<file path="config.mk">
export PLATFORM = ihp-sg13g2
export DESIGN_NAME = parking_ledger
export DESIGN_NICKNAME = d
export VERILOG_FILES = /design/src/rtl/parking_pkg.sv /design/src/rtl/fee_calc.sv /design/src/rtl/parking_ledger.sv
export SDC_FILE = /design/constraint.sdc
export NUM_CORES = 1
export LEC_CHECK = 0
export ABC_CLOCK_PERIOD_IN_PS = 8300
export BUFFER_PORTS_ARGS = -buffer_cell sg13g2_buf_2
export CAP_MARGIN = 20
export CORE_MARGIN = 20
export CORE_UTILIZATION = 45
export CTS_BUF_LIST = sg13g2_buf_4 sg13g2_buf_8
export DETAILED_ROUTE_END_ITERATION = 6
export GPL_ROUTABILITY_DRIVEN = 0
export SLEW_MARGIN = 15
export SYNTH_ARGS = -nofsm -noshare
export SYNTH_HDL_FRONTEND = slang
export SYNTH_SLANG_ARGS = --single-unit
</file>
<file path="constraint.sdc">
create_clock -name ms -period 8.3 [get_ports ms]
set_input_delay 1.66 -clock ms [delete_from_list [all_inputs] [get_ports ms]]
set_output_delay 1.66 -clock ms [all_outputs]
set_load 0.005 [all_outputs]
</file>
<file path="src/rtl/parking_pkg.sv">
// Shared phase encoding, ledger FSM states and fee defaults for the parking ledger.
package parking_pkg;

    localparam logic [2:0] PH_IDLE      = 3'd0;
    localparam logic [2:0] PH_ENTRY     = 3'd1;
    localparam logic [2:0] PH_EXIT_SHOW = 3'd2;
    localparam logic [2:0] PH_EXIT_SAVE = 3'd3;

    localparam int RATE_DEFAULT      = 20;
    localparam int GRACE_MIN_DEFAULT = 15;
    localparam int MIN_PER_HOUR      = 60;

    typedef enum logic [2:0] {
        LS_IDLE,
        LS_CHECK,
        LS_ENTRY_WR,
        LS_EXIT_CALC,
        LS_REJECT
    } ledger_state_e;

    function automatic logic is_commit_phase(input logic [2:0] ph);
        return (ph == PH_ENTRY) || (ph == PH_EXIT_SAVE);
    endfunction

endpackage

</file>
<file path="src/rtl/fee_calc.sv">
// Iterative ceil(elapsed/60) by repeated subtraction, scaled by RATE and saturated.
// done_o is combinational on the final step so a short stay finishes in the start cycle.
module fee_calc
    import parking_pkg::*;
#(
    parameter int TIME_W    = 16,
    parameter int FEE_W     = 16,
    parameter int RATE      = RATE_DEFAULT,
    parameter int GRACE_MIN = GRACE_MIN_DEFAULT
) (
    input  logic              clk,
    input  logic              rst_n,
    input  logic              start_i,
    input  logic [TIME_W-1:0] elapsed_i,
    output logic              busy_o,
    output logic              done_o,
    output logic [FEE_W-1:0]  fee_o
);

    localparam int PW = TIME_W + 32;

    logic [TIME_W-1:0] rem_q, rem_d;
    logic [TIME_W-1:0] quo_q, quo_d;
    logic              run_q, run_d;
    logic [TIME_W-1:0] cur_rem, cur_quo, hours;
    logic              active, last;
    logic [PW-1:0]     product;

    always_comb begin
        cur_rem = start_i ? elapsed_i : rem_q;
        cur_quo = start_i ? '0 : quo_q;
        active  = start_i | run_q;
        last    = active && (cur_rem <= TIME_W'(MIN_PER_HOUR));
        // Any leftover minutes start another billable hour.
        hours   = cur_quo + TIME_W'(cur_rem != '0);
        product = PW'(hours) * PW'(RATE);

        rem_d = rem_q;
        quo_d = quo_q;
        run_d = 1'b0;
        if (active && !last) begin
            rem_d = cur_rem - TIME_W'(MIN_PER_HOUR);
            quo_d = cur_quo + TIME_W'(1);
            run_d = 1'b1;
        end

        done_o = last;
        if (start_i && (elapsed_i <= TIME_W'(GRACE_MIN))) begin
            fee_o = '0;
        end else if (|product[PW-1:FEE_W]) begin
            fee_o = '1;
        end else begin
            fee_o = product[FEE_W-1:0];
        end
    end

    always_ff @(posedge clk or negedge rst_n) begin
        if (!rst_n) begin
            rem_q <= '0;
            quo_q <= '0;
            run_q <= 1'b0;
        end else begin
            rem_q <= rem_d;
            quo_q <= quo_d;
            run_q <= run_d;
        end
    end

    assign busy_o = run_q;

endmodule

</file>
<file path="src/rtl/parking_ledger.sv">
// Per-slot occupancy ledger: commits entries/exits from the sequencer and computes
// the exit fee from the stored entry minute.
module parking_ledger
    import parking_pkg::*;
#(
    parameter int SLOTS     = 8,
    parameter int SLOT_W    = 3,
    parameter int TIME_W    = 16,
    parameter int FEE_W     = 16,
    parameter int RATE      = RATE_DEFAULT,
    parameter int GRACE_MIN = GRACE_MIN_DEFAULT
) (
    input  logic              ms,
    input  logic              rst_n,
    input  logic [2:0]        state,
    input  logic              activate_save,
    input  logic [SLOT_W-1:0] slot_id,
    input  logic [TIME_W-1:0] now_min,
    output logic [FEE_W-1:0]  fee,
    output logic              fee_valid,
    output logic [SLOT_W:0]   occupied_cnt,
    output logic              full,
    output logic              err,
    output logic              busy
);

    ledger_state_e     state_q, state_d;
    logic [SLOT_W-1:0] slot_q, slot_d;
    logic [TIME_W-1:0] now_q, now_d;
    logic              is_exit_q, is_exit_d;
    logic [SLOTS-1:0]  occ_q, occ_d;
    logic              occ_rd_q;
    logic [TIME_W-1:0] time_rd_q;
    logic [FEE_W-1:0]  fee_q, fee_d;
    logic              fee_valid_q, fee_valid_d;
    logic [SLOT_W:0]   cnt_q, cnt_d;
    logic              full_q, full_d;
    logic              err_q, err_d;

    logic              occ_set, occ_clr, ram_we;
    logic              calc_start, calc_busy, calc_done;
    logic [FEE_W-1:0]  calc_fee;
    logic [TIME_W-1:0] elapsed;

    logic [TIME_W-1:0] entry_time [SLOTS];

    // Modulo subtraction yields the true stay length across a counter wrap.
    assign elapsed = now_q - time_rd_q;

    always_comb begin
        state_d     = state_q;
        slot_d      = slot_q;
        now_d       = now_q;
        is_exit_d   = is_exit_q;
        fee_d       = fee_q;
        fee_valid_d = 1'b0;
        err_d       = 1'b0;
        cnt_d       = cnt_q;
        occ_set     = 1'b0;
        occ_clr     = 1'b0;
        ram_we      = 1'b0;
        calc_start  = 1'b0;

        unique case (state_q)
            LS_IDLE: begin
                if (activate_save && is_commit_phase(state)) begin
                    slot_d    = slot_id;
                    now_d     = now_min;
                    is_exit_d = (state == PH_EXIT_SAVE);
                    state_d   = LS_CHECK;
                end
            end
            LS_CHECK: begin
                state_d = is_exit_q ? LS_EXIT_CALC : LS_ENTRY_WR;
            end
            LS_ENTRY_WR: begin
                if (occ_rd_q) begin
                    err_d   = 1'b1;
                    state_d = LS_REJECT;
                end else begin
                    occ_set = 1'b1;
                    ram_we  = 1'b1;
                    cnt_d   = cnt_q + (SLOT_W+1)'(1);
                    state_d = LS_IDLE;
                end
            end
            LS_EXIT_CALC: begin
                if (!occ_rd_q) begin
                    err_d   = 1'b1;
                    state_d = LS_REJECT;
                end else begin
                    calc_start = !calc_busy;
                    if (calc_done) begin
                        fee_d       = calc_fee;
                        fee_valid_d = 1'b1;
                        occ_clr     = 1'b1;
                        cnt_d       = cnt_q - (SLOT_W+1)'(1);
                        state_d     = LS_IDLE;
                    end
                end
            end
            LS_REJECT: begin
                state_d = LS_IDLE;
            end
            default: begin
                state_d = LS_IDLE;
            end
        endcase

        full_d = (cnt_d == (SLOT_W+1)'(SLOTS));
    end

    for (genvar gi = 0; gi < SLOTS; gi++) begin : g_slot
        logic hit;
        assign hit       = (slot_q == SLOT_W'(gi));
        assign occ_d[gi] = (occ_set && hit) ? 1'b1 :
                           (occ_clr && hit) ? 1'b0 : occ_q[gi];
    end

    always_ff @(posedge ms or negedge rst_n) begin
        if (!rst_n) begin
            state_q     <= LS_IDLE;
            slot_q      <= '0;
            now_q       <= '0;
            is_exit_q   <= 1'b0;
            occ_q       <= '0;
            occ_rd_q    <= 1'b0;
            fee_q       <= '0;
            fee_valid_q <= 1'b0;
            cnt_q       <= '0;
            full_q      <= 1'b0;
            err_q       <= 1'b0;
        end else begin
            state_q     <= state_d;
            slot_q      <= slot_d;
            now_q       <= now_d;
            is_exit_q   <= is_exit_d;
            occ_q       <= occ_d;
            occ_rd_q    <= occ_q[slot_q];
            fee_q       <= fee_d;
            fee_valid_q <= fee_valid_d;
            cnt_q       <= cnt_d;
            full_q      <= full_d;
            err_q       <= err_d;
        end
    end

    // Entry-time store: contents need no reset, only occupied slots are ever read back.
    always_ff @(posedge ms) begin
        if (ram_we) begin
            entry_time[slot_q] <= now_q;
        end
        time_rd_q <= entry_time[slot_q];
    end

    fee_calc #(
        .TIME_W    (TIME_W),
        .FEE_W     (FEE_W),
        .RATE      (RATE),
        .GRACE_MIN (GRACE_MIN)
    ) u_fee_calc (
        .clk       (ms),
        .rst_n     (rst_n),
        .start_i   (calc_start),
        .elapsed_i (elapsed),
        .busy_o    (calc_busy),
        .done_o    (calc_done),
        .fee_o     (calc_fee)
    );

    assign fee          = fee_q;
    assign fee_valid    = fee_valid_q;
    assign occupied_cnt = cnt_q;
    assign full         = full_q;
    assign err          = err_q;
    assign busy         = (state_q != LS_IDLE);

endmodule

</file>
==> reports/qor.csv, run 1 <==
stage,metric,value,unit
timing,drv_fanout,0,
setup_path,cp_data_arrival_time,4.24,ns
timing,worstMarginPinSlew,0.704,ns
route,drc_errors,0,
floorplanning,dieArea,71300,um^2
route,dr_wl_metal3,18900,um
setup_path,cpMaxStageDelayCell,and4_1,
route,wl_per_cell,27.8,um
placed_design,port_buffers,48,
timing,fmax,0.245,GHz
layout,antennaDiodeCount,0,
synth,ys_types,36,
setup_path,critPathKind,flop to flop,
synth,synth.area.top_cells,"dfrbpq_1 (49%), mux2_1 (11%), o21ai_1 (4.1%)",
synth,ys.flop_type,dfrbpq_1,
timing,period_needed,4.08,ns
floorplanning,core-area,50500,um^2
clock_network,cts_inserted_buffers,38,
floorplanning,tap_cells,0,
clock_network,cts_resized,0,
route,num_vias,10095,
timing,fin_skew,0.0100,ns
power_and_ir_drop,powerDensity,164,nW/um^2
synth,synthCells,1352,
route,wl,43800,um
global_route,grt_pass1_wl,69100,um
timing,grt_setup_unrepaired,false,
floorplanning,io_pins,49,
setup_path,cp_max_fo,8,
layout,nets,1597,
layout,mostFrequentLayoutCell,dfrbpq_1,
global_route,grt_max_degree,9,
synth,synth_top_cell_area_share,48.8,%
timing,setup_viol,0,
timing,whs,0.287,ns
synth,synth-seq-cells,231,
power_and_ir_drop,p_leak,1680,nW
setup_path,slowest_delay,0.33,ns
clock_network,clockBufferDepth,3,
floorplanning,die_height,267,um
route,drtAntennaViolNets,0,
route,dr.first_iter.drc_count,555,
layout,final_cells,1574,
clock_network,clk_root_buffer_cell,buf_8,
floorplanning,num_rows,59,
timing,timing.setup.tns,0,ns
placed_design,dp_hpwl,33500,um
route,avgViaCountPerCell,6.41,
route,first_pass_iters,4,
synth,synth_top_area_cell,dfrbpq_1,
clock_network,hold_buffers,0,
clock_network,postCtsSetupBuffers,0,
setup_path,end_kind,flop,
timing,slew_headroom,71.9,%
layout,syn_to_final_growth,9.76,%
global_route,grt_usage,7.99,%
clock_network,h-tree-depth,3,
synth,ys_warn_count,1,
placed_design,numPlacedInstances,1532,
clock_network,cts_sinks,231,
floorplanning,floorplan.initialDensity,45.9,%
route,wl_metal4,1040,um
setup_path,setup.worst_path.start_class,flop,
layout,layout-drive-gt1-share,6.42,%
min_path,hp-class,flop to flop,
placed_design,dp_slack,4.25,ns
timing,final-max-slew-violation-count,0,
floorplanning,die_w,267,um
synth,ys_seq_area_share,48.8,%
synth,synth_area,23200,um^2
timing,setup_ws,4.22,ns
clock_network,cts.clk_slew.worst_paths,0.03,ns
setup_path,worstPathCellList,buf_1 > inv_1 > and3_1 > nor4_2 > nor4_1 > or4_1 > xnor2_1 > a221oi_1 > and4_1 > buf_1 > nor4_1 > nor4_2 > a221oi_1 > o21ai_1 > nand4_1 > nand3_1 > nand3b_1 > buf_1 > o21ai_1 > o21ai_1,
timing,finalCritPeriodShare,49.2,%
timing,hold_viol_final,0,
synth,postSynthAreaPerCell,17.2,um^2
clock_network,cts_tree,done,
clock_network,insertion_delay,0.28,ns
setup_path,required,8.46,ns
layout,layout_common_cells,"dfrbpq_1 (231), tiehi (144), mux2_1 (143)",
outcome,status,"finished, final reports clean",
global_route,overflow,0,
run,drv_cap,0,
global_route,antenna_found_initial,0,
global_route,grt_pass1_vias,10423,
route,wl_metal2,23900,um
power_and_ir_drop,peakVddDrop,3.91,mV
==> path summary, 6_finish.rpt <==
kind | slack (ns) | cells after the start | startpoint | end
worst max-delay path | 4.22 | 20 | now_q[3] | fee[7]
worst min-delay path | 0.29 | 2 | fee[5] | fee[5]
worst max register to register | 4.22 | 20 | now_q[3] | fee[7]
worst min register to register | 0.29 | 2 | fee[5] | fee[5]
max in group asynchronous | 5.73 | 5 | rst_n | now_q[10]
min in group asynchronous | 1.79 | 2 | rst_n | fee[1]
==> through the flow <==
step,power [mW],area [um^2],util (%)
2_1_floorplan,3.19,24200,-
3_3_place_gp,3.50,24500,48.4
3_5_place_dp,3.53,24500,48.4
4_1_cts,4.17,25500,50.4
5_1_grt,4.38,25500,50.4
6_report,4.17,25500,50.4
==> per-layer routing <==
| metal | track usage, % | part of all wire [%] | vias to the layer above |
|---|---|---|---|
| Metal4 | 0.0240 | 2.4 | 0 |
| Metal5 | 0 | 0 | - |
| Metal1 | - | - | 5255 |
| Metal3 | 12.4 | 43 | 169 |
| Metal2 | 20.4 | 54 | 4671 |
==> report_power, final <==
group	total, mW	switching [mW]	internal, mW
clock	0.644	0.278	0.364
sequential	2.31	0.190	2.12
combinational	1.21	0.692	0.517
==> cell type report <==
type,count,area [um^2]
Fill cell,2908,25100
Timing Repair Buffer,166,1290
Clock buffer,41,967
Clock inverter,1,5.44
Multi-Input combinational cell,947,10600
Sequential cell,231,11300
Tie cell,144,1050
Inverter,44,240
==> cell usage after synthesis, types with 14 or more instances <==
| library cell | number |
|---|---|
| and2_1 | 22 |
| o21ai_1 | 106 |
| xor2_1 | 22 |
| nand2_1 | 120 |
| nand3_1 | 50 |
| nor2_1 | 58 |
| nand3b_1 | 14 |
| mux2_1 | 143 |
| nand4_1 | 28 |
| xnor2_1 | 37 |
| nand2b_1 | 28 |
| nor4_1 | 16 |
| a21oi_1 | 63 |
| buf_2 | 14 |
| dfrbpq_1 | 231 |
| nor3_1 | 35 |
| inv_1 | 44 |
| a22oi_1 | 85 |
| buf_1 | 108 |
| a21o_1 | 17 |
| nor2b_1 | 27 |
==> flip-flops by register name, indices dropped and copies added, names as in the netlist <==
| name | flops |
|---|---|
| fee | 15 |
| occ_q | 8 |
| occ_rd_q | 1 |
| u_fee_calc.rem_q | 16 |
| state_q | 3 |
| occupied_cnt | 4 |
| full | 1 |
| u_fee_calc.busy_o | 1 |
| is_exit_q | 1 |
| u_fee_calc.quo_q | 16 |
| slot_q | 3 |
| time_rd_q | 16 |
| entry_time | 128 |
| fee_valid | 1 |
| err | 1 |
| now_q | 16 |
==> worst max-delay path, delay by kind of cell (launching register included) <==
| kind | cells | cell delay (ns) |
|---|---|---|
| AO/OA/AOI/OAI | 5 | 0.74 |
| XOR/XNOR | 1 | 0.18 |
| buffers and inverters | 4 | 0.68 |
| flip-flops | 1 | 0.21 |
| AND/OR/NAND/NOR | 10 | 2.13 |
==> kinds of logic after synthesis <==
group / Yosys count / synth area share, %
AND/OR/NAND/NOR: 459 / 18.3
AO/OA/AOI/OAI: 285 / 12.4
flip-flops: 231 / 48.8
buffers and inverters: 173 / 5.52
multiplexers: 144 / 11.3
XOR/XNOR: 59 / 3.69
other: 1 / 0.0313
Note: power is estimated with default switching activity, not from simulation.
==> run 2, diff against run 1 <==
- ABC_AREA: default -> 1
- ABC_CLOCK_PERIOD_IN_PS: 8300 -> 3400
- PLACE_DENSITY: default -> 0.66
- clock period: 8.3 -> 3.4 ns (I/O delays scaled with it)
==> run 2 against run 1 <==
The flow now finishes with violations (negative setup slack). Power rose to 2.5 times the previous value. Maximum frequency up 18%. First-iteration DRC count down 19%. Die area down 8.5%. Setup slack worse by 4.3 ns. Critical endpoint is now fee[11]. Largest cell class unchanged.
==> reports/qor.csv, run 2 <==
stage,metric,value,unit,change
route,first_pass_iters,4,,unchanged
setup_path,critPathKind,flop to flop,,
route,dr.first_iter.drc_count,447,,-19%
synth,synth_comb_area_leader,simple AND/OR/NAND/NOR gates,,
setup_path,cp_max_fo,7,,-1
outcome,violations,negative setup slack,,
synth,synth.area.top_cells,"dfrbpq_1 (54%), nor2_1 (9.2%), a21oi_1 (8.7%)",,
clock_network,cts.clk_slew.worst_paths,0.04,ns,about the same
layout,mostFrequentLayoutCell,nor2_1,,
clock_network,clockBufferDepth,3,,unchanged
power_and_ir_drop,p_leak,1420,nW,-16%
synth,synth_mux_area_share,0.261,%,-11 points
floorplanning,core-area,45500,um^2,-9.9%
setup_path,end_kind,flop,,
timing,hold_viol_final,0,,unchanged
timing,timing.setup.tns,-0.480,ns,-0.480 ns
setup_path,required,3.55,ns,-4.91 ns
power_and_ir_drop,peakVddDrop,8.06,mV,+110%
power_and_ir_drop,swShare,28.4,%,+0.49 points
synth,ys_warn_count,1,,unchanged
synth,synth_top_cell_area_share,54.2,%,+5.4 points
clock_network,clk_root_buffer_cell,buf_8,,
timing,whs,0.291,ns,+0.00350 ns
power_and_ir_drop,seqPwrFrac,53.6,%,-1.9 points
layout,antennaDiodeCount,0,,unchanged
synth,synth_common_cells,"nor2_1 (264), dfrbpq_1 (231), a21oi_1 (201)",,
power_and_ir_drop,switching_power,2.97,mW,+160%
layout,regArea,11300,um^2,about the same
timing,worstMarginPinSlew,0.728,ns,+0.0238 ns
floorplanning,die_height,255,um,-4.3%
timing,final-max-slew-violation-count,0,,unchanged
synth,ys_types,32,,-11%
synth,synth_xor_area_share,3.82,%,+0.13 points
clock_network,insertion_delay,0.28,ns,about the same
power_and_ir_drop,fin_total_pwr,10.5,mW,+150%
synth,ys.flop_type,dfrbpq_1,,
clock_network,cts_tree,done,,
route,drc_errors,0,,unchanged
placed_design,port_buffers,48,,unchanged
timing,slew_headroom,71.0,%,-0.95 points
floorplanning,floorplan.initialDensity,45.9,%,about the same
synth,synthCells,1343,,-0.67%
min_path,hp-class,flop to flop,,
timing,fmax,0.290,GHz,+18%
clock_network,h-tree-depth,3,,unchanged
layout,layout-drive-gt1-share,11.9,%,+5.5 points
timing,grt_setup_unrepaired,true,,
placed_design,dp_slack,-0.000951,ns,-4.25 ns
layout,fillers,2621,,-9.9%
layout,layout_common_cells,"nor2_1 (257), dfrbpq_1 (227), a21oi_1 (198)",,
power_and_ir_drop,powerDensity,427,nW/um^2,+160%
global_route,grt_max_degree,9,,unchanged
route,wl_per_cell,22.6,um,-19%
layout,multiInputGateArea,8570,um^2,-19%
global_route,grt_usage,7.84,%,-0.15 points
synth,synth_area,20900,um^2,-10%
route,num_vias,9713,,-3.8%
global_route,antenna_found_initial,0,,unchanged
run,drv_cap,0,,unchanged
timing,drv_fanout,0,,unchanged
floorplanning,dieArea,65200,um^2,-8.5%
power_and_ir_drop,power_frac_clock,15.0,%,-0.5 points
layout,design_area,24500,um^2,-3.6%
clock_network,cts_sinks,231,,unchanged
setup_path,cp_data_arrival_time,3.60,ns,-0.64 ns
global_route,grt_pass1_wl,61600,um,-11%
floorplanning,die_w,255,um,-4.3%
clock_network,cts_inserted_buffers,38,,unchanged
timing,setup_viol,12,,+12
placed_design,dpl_cell_area,22900,um^2,-6.3%
synth,postSynthAreaPerCell,15.5,um^2,-9.4%
global_route,overflow,0,,unchanged
route,avgViaCountPerCell,5.66,,-12%
timing,period_needed,3.45,ns,-0.636 ns
setup_path,cpMaxStageDelayCell,dfrbpq_1,,
timing,fin_skew,0.00779,ns,-0.00221 ns
layout,syn_to_final_growth,17.5,%,
power_and_ir_drop,power.internal,7.51,mW,+150%
setup_path,setup.worst_path.start_class,flop,,
synth,synth_top_area_cell,dfrbpq_1,,
setup_path,slowest_delay,0.20,ns,-0.13 ns
layout,nets,1740,,+9.0%
synth,ys_seq_area_share,54.2,%,+5.4 points
floorplanning,num_rows,56,,-5.1%
synth,synth-seq-cells,231,,unchanged
route,wl,38800,um,-11%
global_route,grt_pass1_vias,9729,,-6.7%
setup_path,path_common_cell,nand2_2,,
synth,synth-simple-area-share,20.9,%,+2.6 points
clock_network,hold_buffers,0,,unchanged
outcome,status,"complete, but fails checks",,
layout,largest_reg_flops,128,,unchanged
synth,synth_compound_area_share,15.4,%,+3.0 points
timing,finalCritPeriodShare,101,%,+52 points
power_and_ir_drop,combPwrFrac,31.4,%,+2.4 points
route,drtAntennaViolNets,0,,unchanged
timing,setup_ws,-0.0481,ns,-4.26 ns
floorplanning,tap_cells,0,,unchanged
floorplanning,io_pins,49,,unchanged
layout,regMostFlops,entry_time,,
placed_design,dp_hpwl,29300,um,-13%
synth,yosysMostFrequentCell,nor2_1,,
run 2: per-layer routing:
metal	up-vias	track usage (%)	routed length, um
Metal1	5225	-	-
Metal4	0	0	883
Metal5	-	0	0
Metal2	4342	20.5	22000
Metal3	146	11.8	15900
run 2: worst paths after layout:
check / startpoint / endpoint / slack [ns] / depth (start not counted)
setup reg to reg: time_rd_q[3] / fee[11] / -0.05 / 39
setup / recovery: time_rd_q[3] / fee[11] / -0.05 / 39
max in group asynchronous: rst_n / occ_rd_q / 1.94 / 4
min in group asynchronous: rst_n / u_fee_calc.quo_q[3] / 0.67 / 1
hold / removal: u_fee_calc.rem_q[3] / u_fee_calc.rem_q[3] / 0.29 / 2
hold reg to reg: u_fee_calc.rem_q[3] / u_fee_calc.rem_q[3] / 0.29 / 2
run 2: kinds of logic after synthesis:
logic type,Yosys count
simple gates,543
buf+inv,179
flops,231
compound gates,331
mux,3
xor+xnor,55
other cells,1
run 2: timing repair:
action / CTS / global route
setup endpoints to repair: 8 / 15
pin swaps: 5 / 22
setup buffers: 29 / 35
endpoints found under the hold margin: 0 / 0
gates resized for setup: 1 / 46
gates cloned: 0 / 0
run 2: final cells by class:
class / instances / area share (%)
timing repair buffer: 251 / 8.02
clock buffer: 41 / 3.94
sequential: 231 / 46.2
inverter: 117 / 2.65
clock inverter: 1 / 0.0222
multi-input combinational: 932 / 34.9
tie: 144 / 4.26
run 2: worst max-delay path: cells and delay by family (launching register included):
family                 cells  cell delay (ns)
AO/OA/AOI/OAI              2             0.16
XOR/XNOR                   4             0.61
buffers and inverters      3             0.30
flip-flops                 1             0.20
AND/OR/NAND/NOR           30             2.07
run 2: power groups by stage:
stage / clock, mW / sequential (mW) / combinational, mW
after global routing: 1.69 / 5.69 / 3.72
after floorplan: 0 / 5.54 / 2.09
after CTS: 1.59 / 5.61 / 3.12
final: 1.58 / 5.62 / 3.29
after global placement: 0 / 5.63 / 2.87
after detailed placement: 0 / 5.65 / 2.92
run 2: through the flow:
step | instances | util, %
after CTS | 1686 | 53.0
after global placement | 1615 | 50.4
after global routing | 1717 | 53.9
after detailed placement | 1615 | 50.4
after floorplan | 1486 | -
final | 1717 | 53.9
==> run 3, diff against run 2 <==
- GPL_TIMING_DRIVEN: default -> 0
- RECOVER_POWER: default -> 50
==> run 3 against run 2 <==
The run still ends with negative setup slack unresolved. Die area unchanged. Non-clock buffer count increased by 100. Global-route usage up 2.0 points. Cell count up 5.8%. Via count grew 10%. Register-to-register slack got worse by 0.22 ns. Utilization increased by 1.8 points. Cell area up 3.4%. Clock-buffer cell count stayed put.
==> reports/qor.csv, run 3 (synthesized netlist as in run 2, its figures left out) <==
stage,metric,value,unit,change
run,drv_cap,0,,unchanged
floorplanning,core-area,45500,um^2,unchanged
layout,layout_common_cells,"buf_1 (305), nor2_1 (250), dfrbpq_1 (228)",,
layout,largest_reg_flops,128,,unchanged
global_route,grt_max_degree,9,,unchanged
setup_path,setup.worst_path.start_class,flop,,
layout,antennaDiodeCount,0,,unchanged
layout,nets,1840,,+5.7%
route,first_pass_iters,5,,+1
clock_network,clk_root_buffer_cell,buf_8,,
min_path,hp-class,flop to flop,,
setup_path,path_common_cell,nand2_2,,
setup_path,cp_max_fo,8,,+1
timing,period_needed,3.67,ns,+0.220 ns
layout,layout-drive-gt1-share,11.0,%,-0.87 points
clock_network,cts_inserted_buffers,38,,unchanged
floorplanning,dieArea,65200,um^2,unchanged
timing,setup_ws,-0.268,ns,-0.220 ns
outcome,violations,negative setup slack,,
route,avgViaCountPerCell,5.89,,+4.1%
global_route,overflow,0,,unchanged
timing,finalCritPeriodShare,108,%,+6.5 points
floorplanning,floorplan.initialDensity,45.9,%,unchanged
timing,timing.setup.tns,-3.62,ns,-3.14 ns
route,dr.first_iter.drc_count,653,,+46%
floorplanning,tap_cells,0,,unchanged
floorplanning,die_w,255,um,unchanged
setup_path,cp_data_arrival_time,3.82,ns,+0.22 ns
route,drtAntennaViolNets,0,,unchanged
placed_design,port_buffers,48,,unchanged
timing,fmax,0.273,GHz,-6.0%
global_route,grt_pass1_wl,74200,um,+20%
route,drc_errors,0,,unchanged
global_route,grt_pass1_vias,10675,,+9.7%
floorplanning,num_rows,56,,unchanged
timing,hold_viol_final,0,,unchanged
setup_path,end_kind,flop,,
setup_path,required,3.56,ns,about the same
timing,grt_setup_unrepaired,true,,
layout,final_core_util,55.7,%,+1.8 points
layout,syn_to_final_growth,21.4,%,
floorplanning,die_height,255,um,unchanged
layout,regMostFlops,entry_time,,
layout,final_cells,1817,,+5.8%
outcome,status,"complete, but fails checks",,
timing,slew_headroom,82.2,%,+11 points
clock_network,cts_sinks,231,,unchanged
power_and_ir_drop,fin_total_pwr,10.8,mW,+3.2%
timing,fin_skew,0.00746,ns,-0.000326 ns
route,wl,48200,um,+24%
timing,drv_fanout,0,,unchanged
placed_design,numPlacedInstances,1623,,+0.50%
route,wl_per_cell,26.6,um,+17%
clock_network,h-tree-depth,3,,unchanged
route,num_vias,10698,,+10%
clock_network,clockBufferDepth,3,,unchanged
clock_network,cts_tree,done,,
floorplanning,io_pins,49,,unchanged
power_and_ir_drop,peakVddDrop,7.77,mV,-3.5%
power_and_ir_drop,powerDensity,427,nW/um^2,-0.17%
global_route,grt_usage,9.81,%,+2.0 points
timing,setup_viol,15,,+3
timing,final-max-slew-violation-count,0,,unchanged
clock_network,insertion_delay,0.28,ns,about the same
placed_design,dp_hpwl,34700,um,+18%
timing,worstMarginPinSlew,0.446,ns,-0.282 ns
global_route,antenna_found_initial,0,,unchanged
clock_network,cts.clk_slew.worst_paths,0.04,ns,about the same
layout,mostFrequentLayoutCell,buf_1,,
setup_path,critPathKind,flop to flop,,
power_and_ir_drop,p_leak,1390,nW,-2.4%
setup_path,slowest_delay,0.20,ns,about the same
setup_path,cpMaxStageDelayCell,o21ai_1,,
run 3: cell types whose count changed in the layout (fill, tap and decap cells not counted), moves of 3 or more:
cell / delta
a21oi_1: -3
buf_1: +117
nor2_1: -7
nand2_2: +4
a21oi_2: +3
nand2_1: -4
nor2_2: +7
buf_2: -21
run 3: path summary, 6_finish.rpt:
path                                 startpoint              endpoint  slack (ns)  depth (start not counted)
setup / recovery                   time_rd_q[0]                fee[9]       -0.27                         42
hold / removal             u_fee_calc.rem_q[14]  u_fee_calc.rem_q[14]        0.29                          2
setup reg to reg                   time_rd_q[0]                fee[9]       -0.27                         42
hold reg to reg            u_fee_calc.rem_q[14]  u_fee_calc.rem_q[14]        0.29                          2
max in group asynchronous                 rst_n               fee[15]        1.86                          5
min in group asynchronous                 rst_n  u_fee_calc.rem_q[12]        0.95                          3
run 3: timing repair:
item / 4_1_cts / 5_1_grt
resized for setup: 52 / 27
hold buffers: 0 / 0
pin swaps: 38 / 19
setup buffers: 164 / 14
setup endpoints to repair: 49 / 49
run 3: area by class of cell:
class / count / area (um^2)
clock inverter: 1 / 5.44
inverter: 117 / 651
clock buffer: 41 / 967
multi-input combinational: 932 / 8620
sequential: 231 / 11300
fill: 2520 / 20200
tie: 144 / 1050
timing repair buffer: 289 / 2260
buffer: 62 / 483
run 3: critical path: cells and delay by family, from the launching register on:
family | cells | cell delay [ns]
AO/OA/AOI/OAI | 4 | 0.47
AND/OR/NAND/NOR | 31 | 2.31
flip-flops | 1 | 0.19
buffers and inverters | 6 | 0.44
XOR/XNOR | 1 | 0.14
run 3: power by group:
| part | switching, mW | internal, mW |
|---|---|---|
| combinational | 2.14 | 1.48 |
| sequential | 0.373 | 5.24 |
| clock | 0.694 | 0.890 |
run 3: stage by stage:
step	area (um^2)	worst slack, ns	hold slack (ns)
6_report	25400	-0.268	0.288
3_5_place_dp	23000	-0.974	0.282
4_1_cts	25300	-0.102	0.292
3_3_place_gp	22400	-0.286	0.276
2_1_floorplan	21900	0.296	0.265
5_1_grt	25400	-0.563	0.305
run 3: layer usage:
| metal | up-vias | wire (um) | share of wire (%) | global-route usage [%] |
|---|---|---|---|---|
| Metal1 | 5441 | - | - | - |
| Metal4 | 5 | 2530 | 5.2 | 0.347 |
| Metal5 | - | 60 | 0.12 | 0 |
| Metal3 | 359 | 19300 | 40 | 14.3 |
| Metal2 | 4893 | 26300 | 55 | 26.0 |
